<file path="config.mk">
export PLATFORM = ihp-sg13g2
export DESIGN_NAME = vga_sync_gen
export DESIGN_NICKNAME = d
export VERILOG_FILES = /design/src/rtl/vga_timing_pkg.sv /design/src/rtl/subtrator_nbit.sv /design/src/rtl/vga_sync_gen.sv
export SDC_FILE = /design/constraint.sdc
export NUM_CORES = 1
export LEC_CHECK = 0
export BUFFER_PORTS_ARGS = -buffer_cell sg13g2_buf_1
export CAP_MARGIN = 5
export CORE_MARGIN = 20
export CORE_UTILIZATION = 59
export DETAILED_ROUTE_END_ITERATION = 10
export PLACE_DENSITY = 0.86
export SYNTH_ARGS = -nofsm -noshare
export SYNTH_HDL_FRONTEND = slang
export SYNTH_SLANG_ARGS = --single-unit
</file>
<file path="constraint.sdc">
create_clock -name clk -period 2.45 [get_ports clk]
set_input_delay 0.1225 -clock clk [delete_from_list [all_inputs] [get_ports clk]]
set_output_delay 0.1225 -clock clk [all_outputs]
set_load 0.01 [all_outputs]
</file>
<file path="src/rtl/vga_timing_pkg.sv">
// Timing constants and helpers shared by the VGA sync generator.
// Holds the 640x480@60 set and the line/frame total derivation.
package vga_timing_pkg;

  typedef enum logic {
    SYNC_ACTIVE_LOW  = 1'b0,
    SYNC_ACTIVE_HIGH = 1'b1
  } sync_pol_e;

  typedef struct packed {
    int unsigned sync;
    int unsigned bp;
    int unsigned active;
    int unsigned fp;
  } axis_timing_t;

  function automatic int axis_total(input int sync, input int bp, input int active, input int fp);
    return sync + bp + active + fp;
  endfunction

  localparam axis_timing_t VGA_640X480_60_H = '{sync: 96, bp: 48, active: 640, fp: 16};
  localparam axis_timing_t VGA_640X480_60_V = '{sync: 2, bp: 33, active: 480, fp: 10};

  localparam int DEF_CNT_W    = 10;
  localparam int DEF_H_SYNC   = int'(VGA_640X480_60_H.sync);
  localparam int DEF_H_BP     = int'(VGA_640X480_60_H.bp);
  localparam int DEF_H_ACTIVE = int'(VGA_640X480_60_H.active);
  localparam int DEF_H_FP     = int'(VGA_640X480_60_H.fp);
  localparam int DEF_V_SYNC   = int'(VGA_640X480_60_V.sync);
  localparam int DEF_V_BP     = int'(VGA_640X480_60_V.bp);
  localparam int DEF_V_ACTIVE = int'(VGA_640X480_60_V.active);
  localparam int DEF_V_FP     = int'(VGA_640X480_60_V.fp);
  localparam bit DEF_SYNC_POL = SYNC_ACTIVE_LOW;

  localparam int H_TOTAL_640X480 = axis_total(DEF_H_SYNC, DEF_H_BP, DEF_H_ACTIVE, DEF_H_FP);
  localparam int V_TOTAL_640X480 = axis_total(DEF_V_SYNC, DEF_V_BP, DEF_V_ACTIVE, DEF_V_FP);

endpackage

</file>
<file path="src/rtl/subtrator_nbit.sv">
// W-bit A + ~B + 1 subtractor; borrow is 1 exactly when A < B (unsigned).
module subtrator_nbit #(
  parameter int W = 10
) (
  input  logic [W-1:0] A,
  input  logic [W-1:0] B,
  output logic [W-1:0] diff,
  output logic         borrow
);

  logic [W:0] sum;

  assign sum    = {1'b0, A} + {1'b0, ~B} + {{W{1'b0}}, 1'b1};
  assign diff   = sum[W-1:0];
  assign borrow = ~sum[W];

endmodule

</file>
<file path="src/rtl/vga_sync_gen.sv">
// VGA h/v timing generator: pixel counters, sync, active-region decode and strobes.
// Decodes run on the next-count values so every registered output lines up with h/v_count.
module vga_sync_gen
  import vga_timing_pkg::*;
#(
  parameter int CNT_W    = DEF_CNT_W,
  parameter int H_SYNC   = DEF_H_SYNC,
  parameter int H_BP     = DEF_H_BP,
  parameter int H_ACTIVE = DEF_H_ACTIVE,
  parameter int H_FP     = DEF_H_FP,
  parameter int V_SYNC   = DEF_V_SYNC,
  parameter int V_BP     = DEF_V_BP,
  parameter int V_ACTIVE = DEF_V_ACTIVE,
  parameter int V_FP     = DEF_V_FP,
  parameter bit SYNC_POL = DEF_SYNC_POL
) (
  input  logic             clk,
  input  logic             reset,
  input  logic             pix_en,
  output logic [CNT_W-1:0] h_count,
  output logic [CNT_W-1:0] v_count,
  output logic [CNT_W-1:0] pixel_x,
  output logic [CNT_W-1:0] pixel_y,
  output logic             hsync,
  output logic             vsync,
  output logic             video_on,
  output logic             line_end,
  output logic             frame_start
);

  localparam int H_TOTAL = axis_total(H_SYNC, H_BP, H_ACTIVE, H_FP);
  localparam int V_TOTAL = axis_total(V_SYNC, V_BP, V_ACTIVE, V_FP);
  localparam int H_START = H_SYNC + H_BP;
  localparam int H_END   = H_START + H_ACTIVE;
  localparam int V_START = V_SYNC + V_BP;
  localparam int V_END   = V_START + V_ACTIVE;

  // With no front porch the upper bound equals the total and may not fit CNT_W.
  localparam bit H_HI_OPEN = (H_FP == 0);
  localparam bit V_HI_OPEN = (V_FP == 0);

  if (H_TOTAL > (1 << CNT_W)) begin : g_h_width_err
    $error("vga_sync_gen: CNT_W too narrow for H_TOTAL-1");
  end
  if (V_TOTAL > (1 << CNT_W)) begin : g_v_width_err
    $error("vga_sync_gen: CNT_W too narrow for V_TOTAL-1");
  end

  localparam int NCMP     = 6;
  localparam int CMP_HS   = 0;
  localparam int CMP_VS   = 1;
  localparam int CMP_HLO  = 2;
  localparam int CMP_HHI  = 3;
  localparam int CMP_VLO  = 4;
  localparam int CMP_VHI  = 5;
  localparam logic [NCMP-1:0] CMP_IS_V = 6'b110010;
  localparam logic [CNT_W-1:0] CMP_B [NCMP] = '{
    CNT_W'(H_SYNC), CNT_W'(V_SYNC), CNT_W'(H_START),
    CNT_W'(H_END), CNT_W'(V_START), CNT_W'(V_END)
  };

  logic [CNT_W-1:0] h_q, h_d;
  logic [CNT_W-1:0] v_q, v_d;
  logic [CNT_W-1:0] pixel_x_q, pixel_x_d;
  logic [CNT_W-1:0] pixel_y_q, pixel_y_d;
  logic             hsync_q, hsync_d;
  logic             vsync_q, vsync_d;
  logic             video_on_q, video_on_d;
  logic             line_end_q, line_end_d;
  logic             frame_start_q, frame_start_d;
  logic             h_wrap, v_wrap;

  logic [CNT_W-1:0] cmp_diff [NCMP];
  logic [NCMP-1:0]  cmp_borrow;

  always_comb begin
    h_wrap = pix_en && (h_q == CNT_W'(H_TOTAL - 1));
    v_wrap = h_wrap && (v_q == CNT_W'(V_TOTAL - 1));
    h_d    = h_q;
    v_d    = v_q;
    if (reset) begin
      h_d = '0;
      v_d = '0;
    end else if (pix_en) begin
      h_d = h_wrap ? '0 : h_q + 1'b1;
      if (h_wrap) begin
        v_d = v_wrap ? '0 : v_q + 1'b1;
      end
    end
  end

  // Lower-bound compares double as the pixel_x/pixel_y offset subtractors.
  for (genvar gi = 0; gi < NCMP; gi++) begin : g_cmp
    subtrator_nbit #(.W(CNT_W)) u_sub (
      .A      (CMP_IS_V[gi] ? v_d : h_d),
      .B      (CMP_B[gi]),
      .diff   (cmp_diff[gi]),
      .borrow (cmp_borrow[gi])
    );
  end

  logic unused_diff;
  assign unused_diff = ^{cmp_diff[CMP_HS], cmp_diff[CMP_VS], cmp_diff[CMP_HHI], cmp_diff[CMP_VHI]};

  always_comb begin
    hsync_d       = cmp_borrow[CMP_HS] ? SYNC_POL : ~SYNC_POL;
    vsync_d       = cmp_borrow[CMP_VS] ? SYNC_POL : ~SYNC_POL;
    video_on_d    = ~cmp_borrow[CMP_HLO] & (cmp_borrow[CMP_HHI] | H_HI_OPEN)
                  & ~cmp_borrow[CMP_VLO] & (cmp_borrow[CMP_VHI] | V_HI_OPEN);
    pixel_x_d     = video_on_d ? cmp_diff[CMP_HLO] : '0;
    pixel_y_d     = video_on_d ? cmp_diff[CMP_VLO] : '0;
    line_end_d    = ~reset & h_wrap;
    frame_start_d = ~reset & v_wrap;
  end

  always_ff @(posedge clk) begin
    if (reset) begin
      h_q           <= '0;
      v_q           <= '0;
      pixel_x_q     <= '0;
      pixel_y_q     <= '0;
      hsync_q       <= SYNC_POL;
      vsync_q       <= SYNC_POL;
      video_on_q    <= 1'b0;
      line_end_q    <= 1'b0;
      frame_start_q <= 1'b0;
    end else begin
      h_q           <= h_d;
      v_q           <= v_d;
      pixel_x_q     <= pixel_x_d;
      pixel_y_q     <= pixel_y_d;
      hsync_q       <= hsync_d;
      vsync_q       <= vsync_d;
      video_on_q    <= video_on_d;
      line_end_q    <= line_end_d;
      frame_start_q <= frame_start_d;
    end
  end

  assign h_count     = h_q;
  assign v_count     = v_q;
  assign pixel_x     = pixel_x_q;
  assign pixel_y     = pixel_y_q;
  assign hsync       = hsync_q;
  assign vsync       = vsync_q;
  assign video_on    = video_on_q;
  assign line_end    = line_end_q;
  assign frame_start = frame_start_q;

endmodule

</file>
Word level (Yosys, flattened, before mapping)
Index checks and enable logic that the tools add are counted.

Register bits after elaboration: 45. Bits of input ports: 3. Output and inout port bits: 45.

Add/sub/neg operators: 14. Eq/ne operators: 2. Multiplexer cells: 9. Bitwise gates (word level): 9. Reduce and logical (&&, ||, !) cells: 3.

Operator list (count): 10-bit 2-to-1 mux (7); 11-bit by 1-bit adder with 11-bit output (second input constant) (6); 10-bit by 10-bit adder with 11-bit output (second input constant) (4); 10-bit by 1-bit adder with 10-bit output (second input constant) (2); 10-bit == test (second input constant) (2); 10-bit by 8-bit adder with 11-bit output (second input constant) (1); 10-bit by 9-bit adder with 11-bit output (second input constant) (1); 1-bit bitwise AND (5); 1-bit inverter (4); 1-bit logical AND (2); 1-bit 2-to-1 mux (2); 2-bit OR reduction (1).

Logic depth before layout (Yosys ltp)
Gate-level depths: netlist (run 1).

Word-level depth: 13. Depth in mapped cells: 11. Mapped depth without buffers: 7.

Hierarchy
From an unflattened synthesis (run 1), not the netlist that was laid out.

Cells, all modules: 735. Area total of the unflattened synthesis: 9057.5 um^2.

Modules (own cells, without submodules): subtrator_nbit (times used 6, cells an instance 92, area each 927.2 um^2); vga_sync_gen (times used 1, cells an instance 183, area each 3494.5 um^2).

Worst setup path after synthesis (run 1)
No wires, ideal clock.

Kind: flip-flop to flip-flop. Start point: reg h_q[9] (netlist: h_count[9]). End point: reg pixel_y_q[8] (netlist: pixel_y[8]). Library setup time: 0.128 ns. Arrival: 1.573 ns. Data required time: 2.322 ns. Slack: 0.749 ns. Stages on the path, launching flop included: 10. Period minus slack after synthesis: 1.701 ns. Cell sequence: dfrbpq_1 > nand3b_1 > or2_1 > buf_1 > or4_1 > a21o_1 > and4_1 > a221oi_1 > buf_4 > nor4_2.

Cells in the longest elaborated chain, start to end: 13. Elaborated cells on any way between the ends: 26. Those cells by class: add/sub: 9; eq/ne: 1; mux: 7; bitwise: 6; reduce/logical: 3.

RTL lines: start, declared (RTL line vga_sync_gen.sv:62) `logic [CNT_W-1:0] h_q, h_d;`; start signal, assigned (RTL line vga_sync_gen.sv:118) `h_q <= '0;`; start signal, assigned (RTL line vga_sync_gen.sv:128) `h_q <= h_d;`; parallel branches: the longest is 13 deep, another holds 10-bit by 8-bit adder with 11-bit output; end signal, assigned (RTL line vga_sync_gen.sv:131) `pixel_y_q <= pixel_y_d;`; end, declared (RTL line vga_sync_gen.sv:65) `logic [CNT_W-1:0] pixel_y_q, pixel_y_d;`.

Several ways; the timed one is not identified. A chain may end at the register's enable or synchronous reset.

Worst setup path in the final report (run 1)
Start point: reg h_q[8] (netlist: h_count[8]). End point: reg pixel_x_q[8] (netlist: pixel_x[8]).

Cells in the longest elaborated chain, start to end: 13. Elaborated cells on any way between the ends: 26. Those cells by class: add/sub: 9; eq/ne: 1; mux: 7; bitwise: 6; reduce/logical: 3.

RTL lines: parallel branches: the longest is 13 deep, another holds 10-bit by 8-bit adder with 11-bit output; end signal, assigned (RTL line vga_sync_gen.sv:130) `pixel_x_q <= pixel_x_d;`; end, declared (RTL line vga_sync_gen.sv:64) `logic [CNT_W-1:0] pixel_x_q, pixel_x_d;`.

Several ways; the timed one is not identified.

==> insert_results.sql, run 1 <==
INSERT INTO impl_metrics (metric_group, metric, value, unit) VALUES
('clock_tree', 'cts_max_level', '3', ''),
('yosys', 'synth.ff_latch_count', '45', ''),
('global_route', 'pin_count_of_the_biggest_net_entering_global_routing', '9', ''),
('routing', 'drtIter0Drc', '141', ''),
('sta', 'max_clock_freq', '496', 'MHz'),
('sta', 'final_period_minus_worst_setup_slack', '2.02', 'ns'),
('yosys', 'yosys_most_used_dff', 'dfrbpq_1', ''),
('die', 'initial_utilization', '62.0', '%'),
('die', 'placement_rows', '21', ''),
('yosys', 'seq_area_frac_synth', '54.2', '%'),
('yosys', 'synth.distinct_cells', '31', ''),
('placed_design', 'detailed_place_hpwl', '5.65', 'mm'),
('global_route', 'gr-usage-all-layers', '6.71', '%'),
('min_path', 'min-delay-path-class', 'in2reg', ''),
('clock_tree', 'cts.sinks', '45', ''),
('yosys', 'synth_top_cell_area_share', '54.2', '%'),
('yosys', 'synthesis.instances', '223', ''),
('sta', 'maxSlewViolCount', '0', ''),
('sta', 'setup_viol_count_final', '0', ''),
('routing', 'num_vias', '1782', ''),
('clock_tree', 'clk_pin_slew', '0.05', 'ns'),
('routing', 'dr.pass1.iters', '4', ''),
('routing', 'wire_per_inst', '21.4', 'µm'),
('yosys', 'synth.avg_cell_area', '18.2', 'µm²'),
('setup_path', 'r2r_slack', '0.43', 'ns'),
('sta', 'post-route-worst-setup-slack', '0.433', 'ns'),
('cells_and_area', 'layout.core_utilization', '73.9', '%'),
('yosys', 'synth.area.top_cells', 'dfrbpq_1 (54%), nor2_1 (5.4%), nor4_2 (4.3%)', ''),
('cells_and_area', 'mostFrequentLayoutCell', 'buf_1', ''),
('sta', 'timing.final.hold_violations', '0', ''),
('sta', 'timing.slew.headroom', '82.9', '%'),
('routing', 'ant_nets', '0', ''),
('setup_path', 'critical_path_arrival', '2.10', 'ns'),
('global_route', 'grt.overflow.total', '0', ''),
('die', 'design.core.area', '0.00655', 'mm²'),
('yosys', 'syn-cell-area', '0.00407', 'mm²'),
('clock_tree', 'cts_made_buffers', '9', ''),
('routing', 'vias_per_cell', '5.48', ''),
('routing', 'routed_wirelength', '6.96', 'mm'),
('placed_design', 'dp_worst_setup_slack', '0.435', 'ns'),
('power_and_ir_drop', 'fin_total_pwr', '1.31', 'mW'),
('cells_and_area', 'final_layout_size_suffix_gt1_share', '5.54', '%'),
('yosys', 'cell_taking_the_most_area_after_synthesis', 'dfrbpq_1', ''),
('power_and_ir_drop', 'p_leak', '126', 'nW'),
('clock_tree', 'cts-hold-fix-buffers', '0', ''),
('clock_tree', 'cts_root_buffer', 'buf_4', ''),
('die', 'fp.dieW', '123', 'µm'),
('sta', 'worstMarginPinSlew', '0.428', 'ns'),
('power_and_ir_drop', 'pwr_density_cell', '271', 'mW/mm²'),
('setup_path', 'timing.critical_path.required', '2.53', 'ns'),
('setup_path', 'endpoint_kind', 'flip-flop', ''),
('die', 'die_height', '123', 'µm'),
('yosys', 'yosysWarnings', '1', ''),
('setup_path', 'critical_path.startpoint_type', 'flip-flop', ''),
('die', 'tapCellCount', '0', ''),
('global_route', 'grt_pass1_wl', '11.4', 'mm'),
('setup_path', 'worst-setup-path-type', 'reg2reg', ''),
('cells_and_area', 'flow.area_growth_from_synthesis', '19.2', '%'),
('clock_tree', 'setup_repair_bufs_after_cts', '0', ''),
('sta', 'setup_tns_final', '0', 'ns'),
('sta', 'worst_clock_skew', '0.00643', 'ns'),
('cells_and_area', 'final.fill_count', '298', ''),
('setup_path', 'crit_fanout', '8', ''),
('global_route', 'first_global_vias', '1791', ''),
('cells_and_area', 'design.final.nets', '327', ''),
('placed_design', 'portBuffers', '47', ''),
('routing', 'route.detailed.drc', '0', ''),
('power_and_ir_drop', 'vdd.ir_drop.worst', '3.50', 'mV'),
('placed_design', 'routabilityCongestion', '0.495', ''),
('global_route', 'grt_antenna_before_repair', '0', ''),
('job', 'maxCapViolations', '0', ''),
('die', 'design.portCount', '48', ''),
('cells_and_area', 'insertedDiodeCount', '0', ''),
('sta', 'drv_fanout', '0', ''),
('clock_tree', 'cts.path.max_buffers', '2', ''),
('sta', 'grt_setup_unrepaired', 'no', ''),
('status', 'outcome', 'completed', ''),
('cells_and_area', 'most_used_cells_in_the_layout_excluding_fill_and_tap_cells', 'buf_1 (58), dfrbpq_1 (45), tiehi (45)', ''),
('clock_tree', 'number_of_gates_given_a_new_drive_strength_after_cts', '0', ''),
('sta', 'timing.final.crit_share', '82.3', '%'),
('die', 'floorplan.die_area', '0.0151', 'mm²'),
('clock_tree', 'latest_clock_arrival_within_the_worst_skew_pair', '0.23', 'ns'),
('clock_tree', 'tritoncts_clock_tree', 'done', '');
## through the flow
stage	instance area (µm²)	instances	hold WS, ns
finish	4850	325	0.169
global route	4850	325	0.180
CTS	4850	325	0.168
floorplan	4390	267	0.276
global placement	4700	313	0.355
detailed placement	4700	313	0.356
## where the power goes
group	switching [mW]	internal, mW	total [mW]
sequential	0.00224	0.995	0.997
combinational	0.0190	0.00516	0.0242
clock	0.153	0.138	0.291
total	0.174	1.14	1.31
## kinds of logic after synthesis
family / count (synthesis) / share of synthesized area (%)
compound gates: 31 / 8.52
xor+xnor: 19 / 6.78
buf+inv: 19 / 3.57
flops: 45 / 54.2
mux: 2 / 0.892
other cells: 2 / 0.357
simple gates: 105 / 25.7
## final timing paths
| kind | startpoint | endpoint | cells past startpoint |
|---|---|---|---|
| worst min register to register | v_count[8] | v_count[8] | 2 |
| worst max register to register | h_count[8] | pixel_x[8] | 9 |
| worst max-delay path | h_count[8] | pixel_x[8] | 9 |
| worst min-delay path | reset | h_count[6] | 2 |
## per-layer routing
layer | GRT usage, % | share of wire [%] | vias to the layer above | wire, µm
Metal3 | 8.95 | 40 | 34 | 2750
Metal4 | 0 | 3.2 | 0 | 225
Metal5 | 0 | 0 | - | 0
Metal1 | - | - | 982 | -
Metal2 | 19.2 | 57 | 766 | 3990
## Yosys cell counts (all sizes together) (4+ instances only)
| cell type | instances |
|---|---|
| nand3 | 7 |
| nand2 | 14 |
| inv | 7 |
| a221oi | 8 |
| xor2 | 8 |
| o21ai | 10 |
| or2 | 5 |
| a21oi | 8 |
| a21o | 4 |
| nor3 | 17 |
| nor2 | 30 |
| dfrbpq | 45 |
| or3 | 4 |
| nor4 | 12 |
| xnor2 | 11 |
| buf | 12 |
## worst max-delay path, cell delays in order, from the launching register on
cell and delay (ns):
dfrbpq_1 0.27, nand3b_1 0.24, or4_1 0.28, buf_1 0.15, o21ai_1 0.11, a21o_1 0.18, and4_1 0.16, a221oi_1 0.11
buf_1 0.19, nor4_2 0.17
## registers in the layout, indices dropped and copies added, names as in the netlist
name         count
hsync            1
pixel_y         10
line_end         1
h_count         10
vsync            1
v_count         10
frame_start      1
video_on         1
pixel_x         10
## area by class of cell
class	instances	area, µm²	share of cell area (%)
inverters	7	38.1	0.786
tie cells	46	334	6.89
clock inverters	3	16.3	0.337
flip-flops and latches	45	2200	45.5
repair buffers	58	421	8.69
clock buffers	9	131	2.70
multi-input cells	157	1700	35.1
Note: power is estimated with default switching activity, not from simulation.
==> run 2, diff against run 1 <==
CORE_UTILIZATION = 55   (was 59)
PLACE_DENSITY = 0.81   (was 0.86)
clock period = 2 ns   (was 2.45 ns; I/O delays follow)
==> insert_results.sql, run 2 (synthesis gave the netlist of run 1 again) <==
INSERT INTO impl_metrics (metric_group, metric, value, unit) VALUES
('clock_tree', 'clk_pin_slew', '0.04', 'ns'),
('routing', 'ant_nets', '0', ''),
('placed_design', 'post-place-cells', '324', ''),
('cells_and_area', 'final_layout_size_suffix_gt1_share', '6.23', '%'),
('cells_and_area', 'most_used_cells_in_the_layout_excluding_fill_and_tap_cells', 'buf_1 (67), dfrbpq_1 (45), tiehi (45)', ''),
('sta', 'timing.final.crit_share', '92.7', '%'),
('routing', 'num_vias', '1839', ''),
('cells_and_area', 'flow.area_growth_from_synthesis', '21.6', '%'),
('global_route', 'grt.overflow.total', '0', ''),
('cells_and_area', 'insertedDiodeCount', '0', ''),
('min_path', 'hold_path_depth', '3', ''),
('die', 'placement_rows', '22', ''),
('setup_path', 'worst-setup-path-type', 'reg2reg', ''),
('placed_design', 'routabilityCongestion', '0.504', ''),
('power_and_ir_drop', 'vdd.ir_drop.worst', '4.11', 'mV'),
('routing', 'route.detailed.drc', '0', ''),
('cells_and_area', 'post_layout_nonfiller_instances', '337', ''),
('clock_tree', 'cts.path.max_buffers', '2', ''),
('die', 'initial_utilization', '57.2', '%'),
('placed_design', 'portBuffers', '47', ''),
('die', 'tapCellCount', '0', ''),
('setup_path', 'timing.critical_path.required', '2.11', 'ns'),
('setup_path', 'crit_fanout', '8', ''),
('clock_tree', 'tritoncts_clock_tree', 'done', ''),
('routing', 'dr.pass1.iters', '4', ''),
('power_and_ir_drop', 'p_leak', '152', 'nW'),
('sta', 'final_period_minus_worst_setup_slack', '1.85', 'ns'),
('status', 'outcome', 'completed', ''),
('job', 'maxCapViolations', '0', ''),
('routing', 'wire_per_inst', '22.0', 'µm'),
('global_route', 'first_global_vias', '1876', ''),
('routing', 'routed_wirelength', '7.43', 'mm'),
('global_route', 'grt_antenna_before_repair', '0', ''),
('cells_and_area', 'final.fill_count', '361', ''),
('power_and_ir_drop', 'fin_total_pwr', '1.61', 'mW'),
('sta', 'worstMarginPinSlew', '0.332', 'ns'),
('setup_path', 'timing.reg2reg.worst_path_depth', '9', ''),
('global_route', 'grt_pass1_wl', '12.0', 'mm'),
('die', 'die_height', '126', 'µm'),
('placed_design', 'detailed_place_hpwl', '6.03', 'mm'),
('sta', 'worst_clock_skew', '0.00629', 'ns'),
('power_and_ir_drop', 'pwr_density_cell', '326', 'mW/mm²'),
('sta', 'timing.slew.headroom', '86.8', '%'),
('sta', 'maxSlewViolCount', '0', ''),
('clock_tree', 'latest_clock_arrival_within_the_worst_skew_pair', '0.23', 'ns'),
('setup_path', 'critical_path_arrival', '1.96', 'ns'),
('die', 'design.portCount', '48', ''),
('routing', 'vias_per_cell', '5.46', ''),
('die', 'fp.dieW', '126', 'µm'),
('global_route', 'pin_count_of_the_biggest_net_entering_global_routing', '9', ''),
('sta', 'setup_viol_count_final', '0', ''),
('sta', 'timing.final.hold_violations', '0', ''),
('sta', 'setup_tns_final', '0', 'ns'),
('sta', 'max_clock_freq', '539', 'MHz'),
('die', 'floorplan.die_area', '0.0159', 'mm²'),
('clock_tree', 'cts_made_buffers', '9', ''),
('routing', 'drtIter0Drc', '137', ''),
('global_route', 'gr-usage-all-layers', '6.84', '%'),
('min_path', 'min-delay-path-class', 'in2reg', ''),
('sta', 'grt_setup_unrepaired', 'no', ''),
('cells_and_area', 'mostFrequentLayoutCell', 'buf_1', ''),
('die', 'design.core.area', '0.00711', 'mm²'),
('clock_tree', 'cts_max_level', '3', ''),
('cells_and_area', 'design.final.nets', '339', ''),
('clock_tree', 'cts_root_buffer', 'buf_4', ''),
('clock_tree', 'cts.sinks', '45', ''),
('sta', 'drv_fanout', '0', ''),
('setup_path', 'critical_path.startpoint_type', 'flip-flop', ''),
('setup_path', 'endpoint_kind', 'flip-flop', '');
-- run 2: what timing repair did --
item / in CTS / in global routing
endpoints found under the setup margin: 0 / 20
setup buffers: 0 / 1
hold buffers: 0 / 0
gates resized for setup: 0 / 1
-- run 2: final cells by class --
cell class	count	area (µm²)	area share, %
Sequential cell	45	2200	44.6
Clock buffer	9	131	2.64
Multi-Input combinational cell	157	1700	34.4
Clock inverter	3	16.3	0.330
Timing Repair Buffer	70	519	10.5
Inverter	7	38.1	0.771
Tie cell	46	334	6.75
-- run 2: path summary, 6_finish.rpt --
kind	to	from	slack, ns
setup / recovery	pixel_y[2]	h_count[7]	0.15
hold / removal	h_count[0]	pix_en	0.16
setup reg to reg	pixel_y[2]	h_count[7]	0.15
hold reg to reg	v_count[8]	v_count[8]	0.37
-- run 2: metal layers --
| layer | global-route usage [%] | vias to the layer above | share of wire, % | wire length [µm] |
|---|---|---|---|---|
| Metal4 | 0 | 0 | 2.7 | 203 |
| Metal1 | - | 1004 | - | - |
| Metal5 | 0 | - | 0 | 0 |
| Metal3 | 10.3 | 40 | 43 | 3210 |
| Metal2 | 18.1 | 795 | 54 | 4020 |
-- run 2: metrics by stage --
step / hold WS, ns / util (%) / area (µm²) / setup WS [ns]
after floorplan: 0.253 / - / 4390 / 0.299
after global placement: 0.334 / 67.3 / 4780 / 0.149
after detailed placement: 0.334 / 67.3 / 4780 / 0.0647
after CTS: 0.150 / 69.4 / 4930 / 0.0476
after global routing: 0.156 / 69.6 / 4940 / 0.0148
final: 0.163 / 69.6 / 4940 / 0.145
-- run 2: power by group --
| part | internal, mW | switching [mW] |
|---|---|---|
| logic | 0.00661 | 0.0244 |
| clock network | 0.170 | 0.191 |
| registers | 1.22 | 0.00296 |
| total | 1.40 | 0.219 |
-- run 2: worst max-delay path, stage by stage, from the launching register on --
cell and delay, ns:
dfrbpq_1 0.22, nand3b_1 0.12, buf_1 0.13, or4_1 0.29
or3_1 0.18, a21o_1 0.18, and4_1 0.11, a221oi_1 0.21
buf_1 0.21, nor3_1 0.09
